`src/rtl/keypad_scan_ctrl_pkg.sv`:
```
// Shared types, key map and column-pattern helpers for the 4x4 keypad scanner.
package keypad_pkg;

    typedef enum logic [1:0] {SCAN, PRESS_DB, HELD, REL_DB} kp_state_t;

    // Indexed [row][col]; column 0 is col bit 0.
    localparam logic [3:0] KEYMAP [4][4] = '{
        '{4'h1, 4'h2, 4'h3, 4'hA},
        '{4'h4, 4'h5, 4'h6, 4'hB},
        '{4'h7, 4'h8, 4'h9, 4'hC},
        '{4'hE, 4'h0, 4'hF, 4'hD}
    };

    // True when exactly one active-low column is asserted.
    function automatic logic onehot0_cold(input logic [3:0] col);
        logic [3:0] w_low;
        w_low = ~col;
        return (w_low != 4'd0) && ((w_low & (w_low - 4'd1)) == 4'd0);
    endfunction

    function automatic logic [1:0] cold_idx(input logic [3:0] col);
        logic [1:0] w_idx;
        case (col)
            4'b1101: w_idx = 2'd1;
            4'b1011: w_idx = 2'd2;
            4'b0111: w_idx = 2'd3;
            default: w_idx = 2'd0;
        endcase
        return w_idx;
    endfunction

endpackage

```
`src/rtl/keypad_scan_ctrl_sync2.sv`:
```
// Two-flop synchronizer for asynchronous inputs, resettable to an idle value.
module sync2 #(
    parameter int           W       = 4,
    parameter logic [W-1:0] RST_VAL = '1
) (
    input  logic         clk,
    input  logic         reset,
    input  logic [W-1:0] i_d,
    output logic [W-1:0] o_q
);

    logic [W-1:0] r_meta;
    logic [W-1:0] r_sync;

    always_ff @(posedge clk) begin
        if (reset) begin
            r_meta <= RST_VAL;
            r_sync <= RST_VAL;
        end else begin
            r_meta <= i_d;
            r_sync <= r_meta;
        end
    end

    assign o_q = r_sync;

endmodule

```
`src/rtl/keypad_scan_ctrl.sv`:
```
// 4x4 keypad scan controller: one-cold row drive, press/release debounce,
// single-cycle accept pulse and a two-digit history for the display mux.
module keypad_scan_ctrl
    import keypad_pkg::*;
#(
    parameter int SCAN_DIV        = 4,
    parameter int DEBOUNCE_CYCLES = 8
) (
    input  logic       clk,
    input  logic       reset,
    input  logic [3:0] col,
    output logic [3:0] r_sel,
    output logic [3:0] key_code,
    output logic       key_valid,
    output logic       key_held,
    output logic [3:0] digit_new,
    output logic [3:0] digit_old
);

    localparam int SW = $clog2(SCAN_DIV);
    localparam int DW = $clog2(DEBOUNCE_CYCLES);
    localparam logic [SW-1:0] SCAN_LAST  = SW'(SCAN_DIV - 1);
    localparam logic [SW-1:0] INSPECT_AT = SW'(3);
    localparam logic [DW-1:0] DEB_LAST   = DW'(DEBOUNCE_CYCLES - 1);

    kp_state_t     r_state;
    logic [1:0]    r_row;
    logic [SW-1:0] r_scan_cnt;
    logic [DW-1:0] r_deb_cnt;
    logic [1:0]    r_col_idx;
    logic [3:0]    r_col_pat;
    logic [3:0]    r_key_code;
    logic          r_key_valid;
    logic [3:0]    r_digit_new;
    logic [3:0]    r_digit_old;

    logic [3:0]    w_colS;
    logic          w_inspect;
    logic          w_scan_wrap;
    logic          w_lat_high;

    sync2 #(.W(4), .RST_VAL(4'hF)) u_col_sync (
        .clk   (clk),
        .reset (reset),
        .i_d   (col),
        .o_q   (w_colS)
    );

    // The first scan slots of a row still carry the previous row's columns
    // through the synchronizer, so only late slots are trusted.
    assign w_inspect   = (r_scan_cnt >= INSPECT_AT);
    assign w_scan_wrap = (r_scan_cnt == SCAN_LAST);
    assign w_lat_high  = w_colS[r_col_idx];

    always_ff @(posedge clk) begin
        if (reset) begin
            r_state     <= SCAN;
            r_row       <= 2'd0;
            r_scan_cnt  <= '0;
            r_deb_cnt   <= '0;
            r_col_idx   <= 2'd0;
            r_col_pat   <= 4'hF;
            r_key_code  <= 4'h0;
            r_key_valid <= 1'b0;
            r_digit_new <= 4'h0;
            r_digit_old <= 4'h0;
        end else begin
            r_key_valid <= 1'b0;
            case (r_state)
                SCAN: begin
                    if (w_inspect && onehot0_cold(w_colS)) begin
                        r_col_pat <= w_colS;
                        r_col_idx <= cold_idx(w_colS);
                        r_deb_cnt <= '0;
                        r_state   <= PRESS_DB;
                    end else if (w_scan_wrap) begin
                        r_scan_cnt <= '0;
                        r_row      <= r_row + 2'd1;
                    end else begin
                        r_scan_cnt <= r_scan_cnt + 1'b1;
                    end
                end
                PRESS_DB: begin
                    if (w_colS != r_col_pat) begin
                        r_state    <= SCAN;
                        r_row      <= r_row + 2'd1;
                        r_scan_cnt <= '0;
                    end else if (r_deb_cnt == DEB_LAST) begin
                        r_state     <= HELD;
                        r_key_code  <= KEYMAP[r_row][r_col_idx];
                        r_digit_new <= KEYMAP[r_row][r_col_idx];
                        r_digit_old <= r_digit_new;
                        r_key_valid <= 1'b1;
                    end else begin
                        r_deb_cnt <= r_deb_cnt + 1'b1;
                    end
                end
                HELD: begin
                    // Other columns on the frozen row are deliberately ignored.
                    if (w_lat_high) begin
                        r_deb_cnt <= '0;
                        r_state   <= REL_DB;
                    end
                end
                REL_DB: begin
                    if (!w_lat_high) begin
                        r_state <= HELD;
                    end else if (r_deb_cnt == DEB_LAST) begin
                        r_state    <= SCAN;
                        r_row      <= r_row + 2'd1;
                        r_scan_cnt <= '0;
                    end else begin
                        r_deb_cnt <= r_deb_cnt + 1'b1;
                    end
                end
                default: r_state <= SCAN;
            endcase
        end
    end

    assign r_sel     = ~(4'b0001 << r_row);
    assign key_code  = r_key_code;
    assign key_valid = r_key_valid;
    assign key_held  = (r_state == HELD) || (r_state == REL_DB);
    assign digit_new = r_digit_new;
    assign digit_old = r_digit_old;

endmodule

```
`config.mk`:
```
export PLATFORM = asap7
export DESIGN_NAME = keypad_scan_ctrl
export DESIGN_NICKNAME = d
export VERILOG_FILES = /design/src/rtl/keypad_scan_ctrl_pkg.sv /design/src/rtl/keypad_scan_ctrl_sync2.sv /design/src/rtl/keypad_scan_ctrl.sv
export SDC_FILE = /design/constraint.sdc
export NUM_CORES = 1
export LEC_CHECK = 0
export BUFFER_PORTS_ARGS = -buffer_cell BUFx2_ASAP7_75t_R
export CELL_PAD_IN_SITES_DETAIL_PLACEMENT = 0
export CELL_PAD_IN_SITES_GLOBAL_PLACEMENT = 2
export CORE_MARGIN = 1.2
export CORE_UTILIZATION = 42
export CORNER = BC
export CTS_BUF_LIST = BUFx8_ASAP7_75t_R
export DETAILED_ROUTE_END_ITERATION = 16
export PLACE_DENSITY = 0.87
export REMOVE_ABC_BUFFERS = 1
export SETUP_SLACK_MARGIN = 50.0
export SLEW_MARGIN = 20
export SYNTH_ARGS = -nofsm -noshare
export SYNTH_HDL_FRONTEND = slang
export SYNTH_SLANG_ARGS = --single-unit
```
`constraint.sdc`:
```
# times in ps, capacitances in fF
create_clock -name clk -period 300 [get_ports clk]
set_input_delay 0 -clock clk [delete_from_list [all_inputs] [get_ports clk]]
set_output_delay 0 -clock clk [all_outputs]
set_load 3 [all_outputs]
```
Word-level counts from Yosys, hierarchy flattened

Cells that the tools add are included.

Word-level logic and storage cells: 94
Output and inout bits: 18
Register bits: 32
Input bits: 6

Shifts and indexed selects: 1
Multiplexer cells: 34
Bitwise operators: 7
Reduce and logical (&&, ||, !) cells: 14
Equal/unequal tests: 19
Order comparisons: 4
Add/subtract/negate cells: 4

Operators by type and width:

| kind                                                 | count |
|---|---|
| binary-select mux 16 bit (select 2 bit)              | 1 |
| two-way mux 16 bit                                   | 2 |
| two-way mux 2 bit                                    | 15 |
| one-hot mux 2 bit (3 select lines)                   | 3 |
| != test 2 bit (second input constant)                | 8 |
| two-way mux 3 bit                                    | 5 |
| one-hot mux 3 bit (4 select lines)                   | 1 |
| binary-select mux 4 bit (select 2 bit)               | 1 |
| equality test 4 bit (second input constant)          | 2 |
| two-way mux 4 bit                                    | 2 |
| inverter 4 bit                                       | 2 |
| one-hot mux 2 bit (4 select lines)                   | 1 |
| AND reduction 4 bit                                  | 2 |
| equality test 2 bit (second input constant)          | 3 |
| >= comparator 3 bit (second input constant)          | 2 |
| != test 3 bit (second input constant)                | 2 |
| inverter 2 -> 3 bit                                  | 2 |
| AND reduction 6 bit                                  | 1 |
| AND reduction 5 bit                                  | 1 |
| adder 2 x 1 -> 2 bit (second input constant)         | 2 |
| AND 4 bit                                            | 1 |
| equality test 4 x 3 -> 1 bit (second input constant) | 1 |
| logical NOT 4 bit                                    | 1 |
| != test 4 bit                                        | 1 |
| other kinds (18)                                     | 21 |

Logic depth before layout (Yosys ltp)

Gate-level depths: netlist (run 1).

Word-level depth: 8
Gate-level depth with buffers: 7
Mapped depth without buffers: 6

Hierarchy

From an unflattened synthesis (run 1), not the netlist that was laid out.

Cell total of the unflattened synthesis: 191
Area, all modules: 25.690 um^2

Modules (own cells, without submodules):

| module           | cells each | area an instance (um^2) | times used |
|---|---|---|---|
| keypad_scan_ctrl | 170        | 22.162                  | 1 |
| sync2            | 21         | 3.528                   | 1 |

Worst setup path before layout (run 1)

No wires, ideal clock.

Path kind: reg-to-reg
Start: register u_col_sync.r_sync[0] (netlist: u_col_sync.o_q[0])
End: register r_deb_cnt[1]
Path buffers: 1
Data required time: 284.9 ps
Data arrival time: 188.8 ps
Clock period less this slack: 203.9 ps
Setup time: 15.1 ps
Slack: 96.1 ps
Cell stages (with the launch flop): 8
Path through: DFFHQNx1 > BUFx6f > XNOR2x2 > AND4x1 > AND2x2 > OA211x2 > AND5x1 > AO211x2

Longest elaborated chain between the ends: 8

Ends and longest elaborated chain:

| element                                | RTL line                     | source |
|---|---|---|
| start, declared                        | keypad_scan_ctrl_sync2.sv:13 | `logic [W-1:0] r_sync;` |
| start signal, assigned                 | keypad_scan_ctrl_sync2.sv:21 | `r_sync <= r_meta;` |
| inverter 4 bit                         | keypad_scan_ctrl_pkg.sv:17   | `w_low = ~col;` |
| subtractor 4 x 1 -> 4 bit              | keypad_scan_ctrl_pkg.sv:18   | `return (w_low != 4'd0) && ((w_low & (w_low - 4'd1)) == 4'd0);` |
| AND 4 bit                              | keypad_scan_ctrl_pkg.sv:18   |  |
| logical NOT 4 bit                      | keypad_scan_ctrl_pkg.sv:18   |  |
| logical AND 1 bit                      | keypad_scan_ctrl_pkg.sv:18   |  |
| logical AND 1 bit                      | keypad_scan_ctrl.sv:71       | `if (w_inspect && onehot0_cold(w_colS)) begin` |
| != test 2 bit (no source line)         | n/a                          |  |
| AND reduction 4 bit (no source line) * | n/a                          |  |
| end signal, assigned                   | keypad_scan_ctrl.sv:95       | `r_deb_cnt <= r_deb_cnt + 1'b1;` |
| end signal, assigned                   | keypad_scan_ctrl.sv:113      | `r_deb_cnt <= r_deb_cnt + 1'b1;` |
| end, declared                          | keypad_scan_ctrl.sv:29       | `logic [DW-1:0] r_deb_cnt;` |

Every way passes the cells marked *; elsewhere a longest branch is shown, timed or not. The select of a mux whose other input is x is not followed.
A chain may end at the register's enable or synchronous reset.

Worst setup path in the final report (run 1)

Start: register u_col_sync.r_sync[0] (netlist: u_col_sync.o_q[0])
End: register r_scan_cnt[1]

Longest elaborated chain between the ends: 8

Ends and longest elaborated chain:

| element                                | RTL line                   | source |
|---|---|---|
| inverter 4 bit                         | keypad_scan_ctrl_pkg.sv:17 |  |
| subtractor 4 x 1 -> 4 bit              | keypad_scan_ctrl_pkg.sv:18 |  |
| AND 4 bit                              | keypad_scan_ctrl_pkg.sv:18 |  |
| logical NOT 4 bit                      | keypad_scan_ctrl_pkg.sv:18 |  |
| logical AND 1 bit                      | keypad_scan_ctrl_pkg.sv:18 |  |
| logical AND 1 bit                      | keypad_scan_ctrl.sv:71     |  |
| != test 2 bit (no source line)         | n/a                        |  |
| AND reduction 5 bit (no source line) * | n/a                        |  |
| end signal, assigned                   | keypad_scan_ctrl.sv:80     | `r_scan_cnt <= r_scan_cnt + 1'b1;` |
| end, declared                          | keypad_scan_ctrl.sv:28     | `logic [SW-1:0] r_scan_cnt;` |

Marks and branches as above.

==> flow_summary.ini, run 1 <==
[floorplan]
row_count = 28
die_area_sq_um = 106
start_util = 0.442
core_area_sq_um = 59.2
io_pins = 24
die_h_um = 10.3
die_w_um = 10.3

[cts]
cts_num_sinks = 32
path_clk_slew_ps = 11
cts_tree = built
worstSkewPairLatency_ps = 36
cts_setup_buffers = 0
cts_hold_buffers = 13
clock-root-buffer = BUFx8
cts.htree.levels = 2
cts_buffers = 5
cts_resized = 0
cts_max_path_buffers = 2

[setup_path]
slowest_delay_ps = 65
timing.critical_path.fanout_max = 11
critPathTopFamily = simple AND/OR/NAND/NOR gates
worstSetupPathType = register to register
crit_buf_inv = 0
worst_ep_required_time_ps = 328
path_cells = XOR2x2 > OR4x1 > AND2x2 > AOI211x1 > AO21x1 > AND3x2
arrival_ps = 256
r2r_setup_slack_ps = 72
endpoint_kind = register
crit_path_start_kind = register
crit_slowest_cell = DFFHQNx1

[synth]
syn_inst = 202
synth_top_cell_area_share = 0.357
async_flop_share = 0
synth.yosys.seq_area_share = 0.357
ys.flop_type = DFFHQNx1
yosysMostFrequentCell = DFFHQNx1
synth_comb_area_leader = simple AND/OR/NAND/NOR gates
synth_area_leader_cell = DFFHQNx1
syn_avg_cell_area_sq_um = 0.130
yosys_register_bits = 32
yosys.area_share.simple = 0.248
synth-xor-area-share = 0.0685
synthAdderAreaFrac = 0
ys_types = 33
netlist_area_sq_um = 26.2
synthTopCellsByArea = DFFHQNx1 36%, NAND2x1 7.0%, OA211x2 6.7%, AO21x1 4.0%, NOR2x1 3.7%
synth_common_cells = 32 x DFFHQNx1, 21 x NAND2x1, 20 x INVx1, 15 x OA211x2, 12 x AO21x1
synth_compound_area_frac = 0.224
synth_warnings = 1

[sta]
slew-limit-headroom = 0.633
drv_slew = 0
clock-skew-final_ps = 1.91
tightest_slew_ps = 118
post-route-min-period_ps = 228
finalCritPeriodShare = 0.762
fin_setup_tns_ps = 0
rsz0062_at_grt = no
max_freq_mhz = 4380
hold_viol_final = 0
final-setup-viol-count = 0

[outcome]
status = finished, final reports clean

[final_layout]
final_cells = 284
nNetsFinal = 233
antenna_cells = 0
drive_above_1_share = 0.443
area_growth_pct = 14.2

[drt]
via_per_inst = 5.91
wl_um = 428
wl_per_cell_um = 1.51
dr.pass1.iters = 4
drt_iter0_markers = 97
via_count = 1679
ant_nets = 0
drc_errors = 0

[place]
portBuffers = 23
dp_cells = 263
gp_congestion = 0.515
place_hpwl_um = 326

[run]
maxCapViolCount = 0

[grt]
grt_max_degree = 21
grt-ovfl-total = 0
grt_pass1_vias = 1649
grtUsageTotal = 0.0512
grt_pass1_wl_um = 723

[min_path]
hold_path.class = input port to register

[power]
irDropWorstVdd_mv = 3.09
powerDensity_nw_per_um2 = 12100
power.leakage_nw = 20.2
power breakdown:
part	switching, mW	internal [mW]
combinational	0.0167	0.0206
sequential	0.00687	0.165
clock	0.0594	0.0922
total	0.0829	0.278
cell usage in the layout (no fill, tap or decap):
cell,n
OR2x2,9
AOI211x1,2
AND3x1,3
AO211x2,1
OR4x1,7
INVx2,4
AOI221x1,1
XNOR2x2,6
OR3x1,4
OA31x2,1
NOR3x1,1
XOR2x1,1
BUFx8,6
AO221x1,2
BUFx2,36
OR3x2,1
NOR2x1,11
AND5x1,1
AND4x1,3
OA211x2,15
AND3x2,1
AOI21x1,2
INVx1,20
OA21x2,7
AND2x2,9
AO31x2,2
NAND2x1,21
OAI21x1,3
AO21x1,12
DFFHQNx1,32
XNOR2x1,1
XOR2x2,3
worst register-to-register path, stage by stage (launching register included):
cell,delay [ps]
DFFHQNx1,65
XOR2x2,34
OR4x1,27
AND2x2,19
AOI211x1,31
AO21x1,24
AND3x2,21
state kept, by name (all words and copies together), names as in the netlist:
name and count:
digit_new 4, digit_old 4, key_valid 1, r_col_idx 2, r_col_pat 4, r_deb_cnt 3
r_row 2, r_scan_cnt 2, r_state 2, u_col_sync.o_q 4, u_col_sync.r_meta 4
final cells by class:
cell class	count	area, sq um
clock buffer	6	1.05
clock inverter	2	0.117
fill	291	29.3
inverter	22	0.991
multi-input combinational	130	14.1
sequential	32	9.33
tap	56	1.63
timing repair buffer	36	2.62
stage by stage:
step	worst slack, ps	total power, mW	hold WS, ps	util	instance area, sq um
finish	71.5	0.361	1.54	0.505	29.9
global route	62.5	0.370	3.59	0.505	29.9
CTS	70.8	0.364	1.58	0.505	29.9
detailed placement	66.0	0.211	16.1	0.469	27.8
global placement	68.6	0.211	16.2	0.469	27.8
floorplan	78.0	0.204	-4.74	-	24.5
worst paths after layout:
path | from | endpoint | cells after the start
max | u_col_sync.o_q[0] | r_scan_cnt[1] | 6
min | reset | digit_new[2] | 3
max reg2reg | u_col_sync.o_q[0] | r_scan_cnt[1] | 6
min reg2reg | u_col_sync.r_meta[3] | u_col_sync.o_q[3] | 1
metal layers:
layer | share of wire | track usage | wire (um) | vias to the layer above
M7 | 0 | 0 | 0 | -
M6 | 0 | 0 | 0 | 0
M5 | 0.021 | 0.0154 | 9 | 0
M4 | 0.054 | 0.0193 | 23 | 15
M3 | 0.49 | 0.101 | 211 | 63
M2 | 0.43 | 0.112 | 184 | 881
M1 | - | - | - | 720
kinds of logic (layout without fill, tap and decap cells):
logic type	Yosys count	in the layout
compound gates	48	48
xor+xnor	11	11
buf+inv	40	66
flops	32	32
simple gates	71	71
(Power assumes the default switching activity.)
==> inputs of run 2 (changes only) <==
Settings changed: CORE_UTILIZATION 42 to 39, PLACE_DENSITY 0.87 to 0.81.
Clock period 300 ps to 235 ps, I/O delays scaled along.
==> flow_summary.ini, run 2 (same netlist as run 1, synthesis figures left out) <==
[place]
place_hpwl_um = 348
gp_congestion = 0.533
portBuffers = 23
place_ws_ps = 13.2

[sta]
rsz0062_at_grt = yes
finalCritPeriodShare = 0.851
tightest_slew_ps = 72.6
hold_viol_final = 0
slew-limit-headroom = 0.773
max_freq_mhz = 5000
fin_ws_ps = 34.9
final-setup-viol-count = 0
clock-skew-final_ps = 1.39
fin_setup_tns_ps = 0
holdWs_ps = 2.55
drv_slew = 0
post-route-min-period_ps = 200

[drt]
wl_m3_um = 226
via_count = 1779
dr.pass1.iters = 3
via_per_inst = 5.81
ant_nets = 0
wl_per_cell_um = 1.48
wl_m4_um = 36
drt-m2-wl_um = 176
drc_errors = 0
drt_iter0_markers = 39
wl_um = 454

[cts]
cts_tree = built
cts_num_sinks = 32
path_clk_slew_ps = 11
cts_buffers = 5
worstSkewPairLatency_ps = 36
clock-root-buffer = BUFx8
cts_max_path_buffers = 2
cts.htree.levels = 2

[floorplan]
die_h_um = 10.6
die_area_sq_um = 112
io_pins = 24
start_util = 0.413
core_area_sq_um = 63.4
die_w_um = 10.6
row_count = 29

[min_path]
hold_path.class = input port to register
min_delay_path_depth = 3

[power]
irDropWorstVdd_mv = 3.69
powerDensity_nw_per_um2 = 15200
power.leakage_nw = 22.9
finalPower_mw = 0.489

[setup_path]
r2r_cells = 7
crit_path_start_kind = register
endpoint_kind = register
slowest_delay_ps = 53
crit_cells = 7
crit_buf_inv = 1
arrival_ps = 228
worst_ep_required_time_ps = 263
critPathTopFamily = compound AO/OA/AOI/OAI gates
timing.critical_path.fanout_max = 7
worstSetupPathType = register to register
path_cells = XNOR2x1 > OR3x1 > AO31x2 > AOI211x1 > BUFx3 > OAI21x1 > AND3x2
crit_slowest_cell = DFFHQNx2

[grt]
grt_pass1_wl_um = 746
grt-ovfl-total = 0
grt_max_degree = 15
grt_pass1_vias = 1658
grtUsageTotal = 0.0531

[final_layout]
final_util = 0.505
mostFrequentLayoutCell = BUFx2
area_growth_pct = 22.5
nNetsFinal = 253
final_cell_mix = 36 x BUFx2, 29 x DFFHQNx1, 20 x INVx1, 20 x NAND2x1, 19 x BUFx3
fillers = 325
antenna_cells = 0
drive_above_1_share = 0.508

[outcome]
status = finished, final reports clean

[run]
maxCapViolCount = 0
-- run 2: path summary, 6_finish.rpt --
check / startpoint / end / slack [ps]
worst max-delay path: u_col_sync.o_q[2] / r_scan_cnt[1] / 35
worst min-delay path: reset / digit_new[2] / 3
worst max register to register: u_col_sync.o_q[2] / r_scan_cnt[1] / 35
worst min register to register: u_col_sync.r_meta[3] / u_col_sync.o_q[3] / 30
-- run 2: report_power, final --
group          internal (mW)  total, mW  switching, mW
combinational         0.0325     0.0591         0.0265
sequential             0.212      0.218        0.00595
clock                  0.136      0.212         0.0760
-- run 2: tightest hold or removal path, delay by kind of cell --
kind,cells,cell delay (ps)
buffers and inverters,2,35
AO/OA/AOI/OAI,1,11
-- run 2: timing repair --
item / in CTS / in global routing
hold buffers: 13 / 0
endpoints found under the hold margin: 12 / 0
setup endpoints to repair: 22 / 19
pin swaps: 22 / 19
setup buffers: 9 / 3
resized for setup: 3 / 4
cloned: 0 / 0
-- run 2: final cells by class --
class,count,area (sq um),area share
clock buffers,7,1.22,0.0382
clock inverters,1,0.0729,0.00227
inverters,22,0.991,0.0309
multi-input cells,130,14.3,0.445
flip-flops and latches,32,9.37,0.293
well taps,58,1.69,0.0528
repair buffers,56,4.43,0.138
-- run 2: per-layer routing --
metal	part of all wire	GRT usage	up-vias
M7	0	0	-
M6	0	0	0
M5	0.033	0.0187	0
M4	0.079	0.0256	17
M3	0.50	0.109	73
M2	0.39	0.105	929
M1	-	-	760
-- run 2: per-stage QoR --
step	area, sq um	cells
floorplan	24.5	184
global placement	28.5	273
detailed placement	28.5	273
CTS	31.6	303
global route	32.0	306
finish	32.0	306
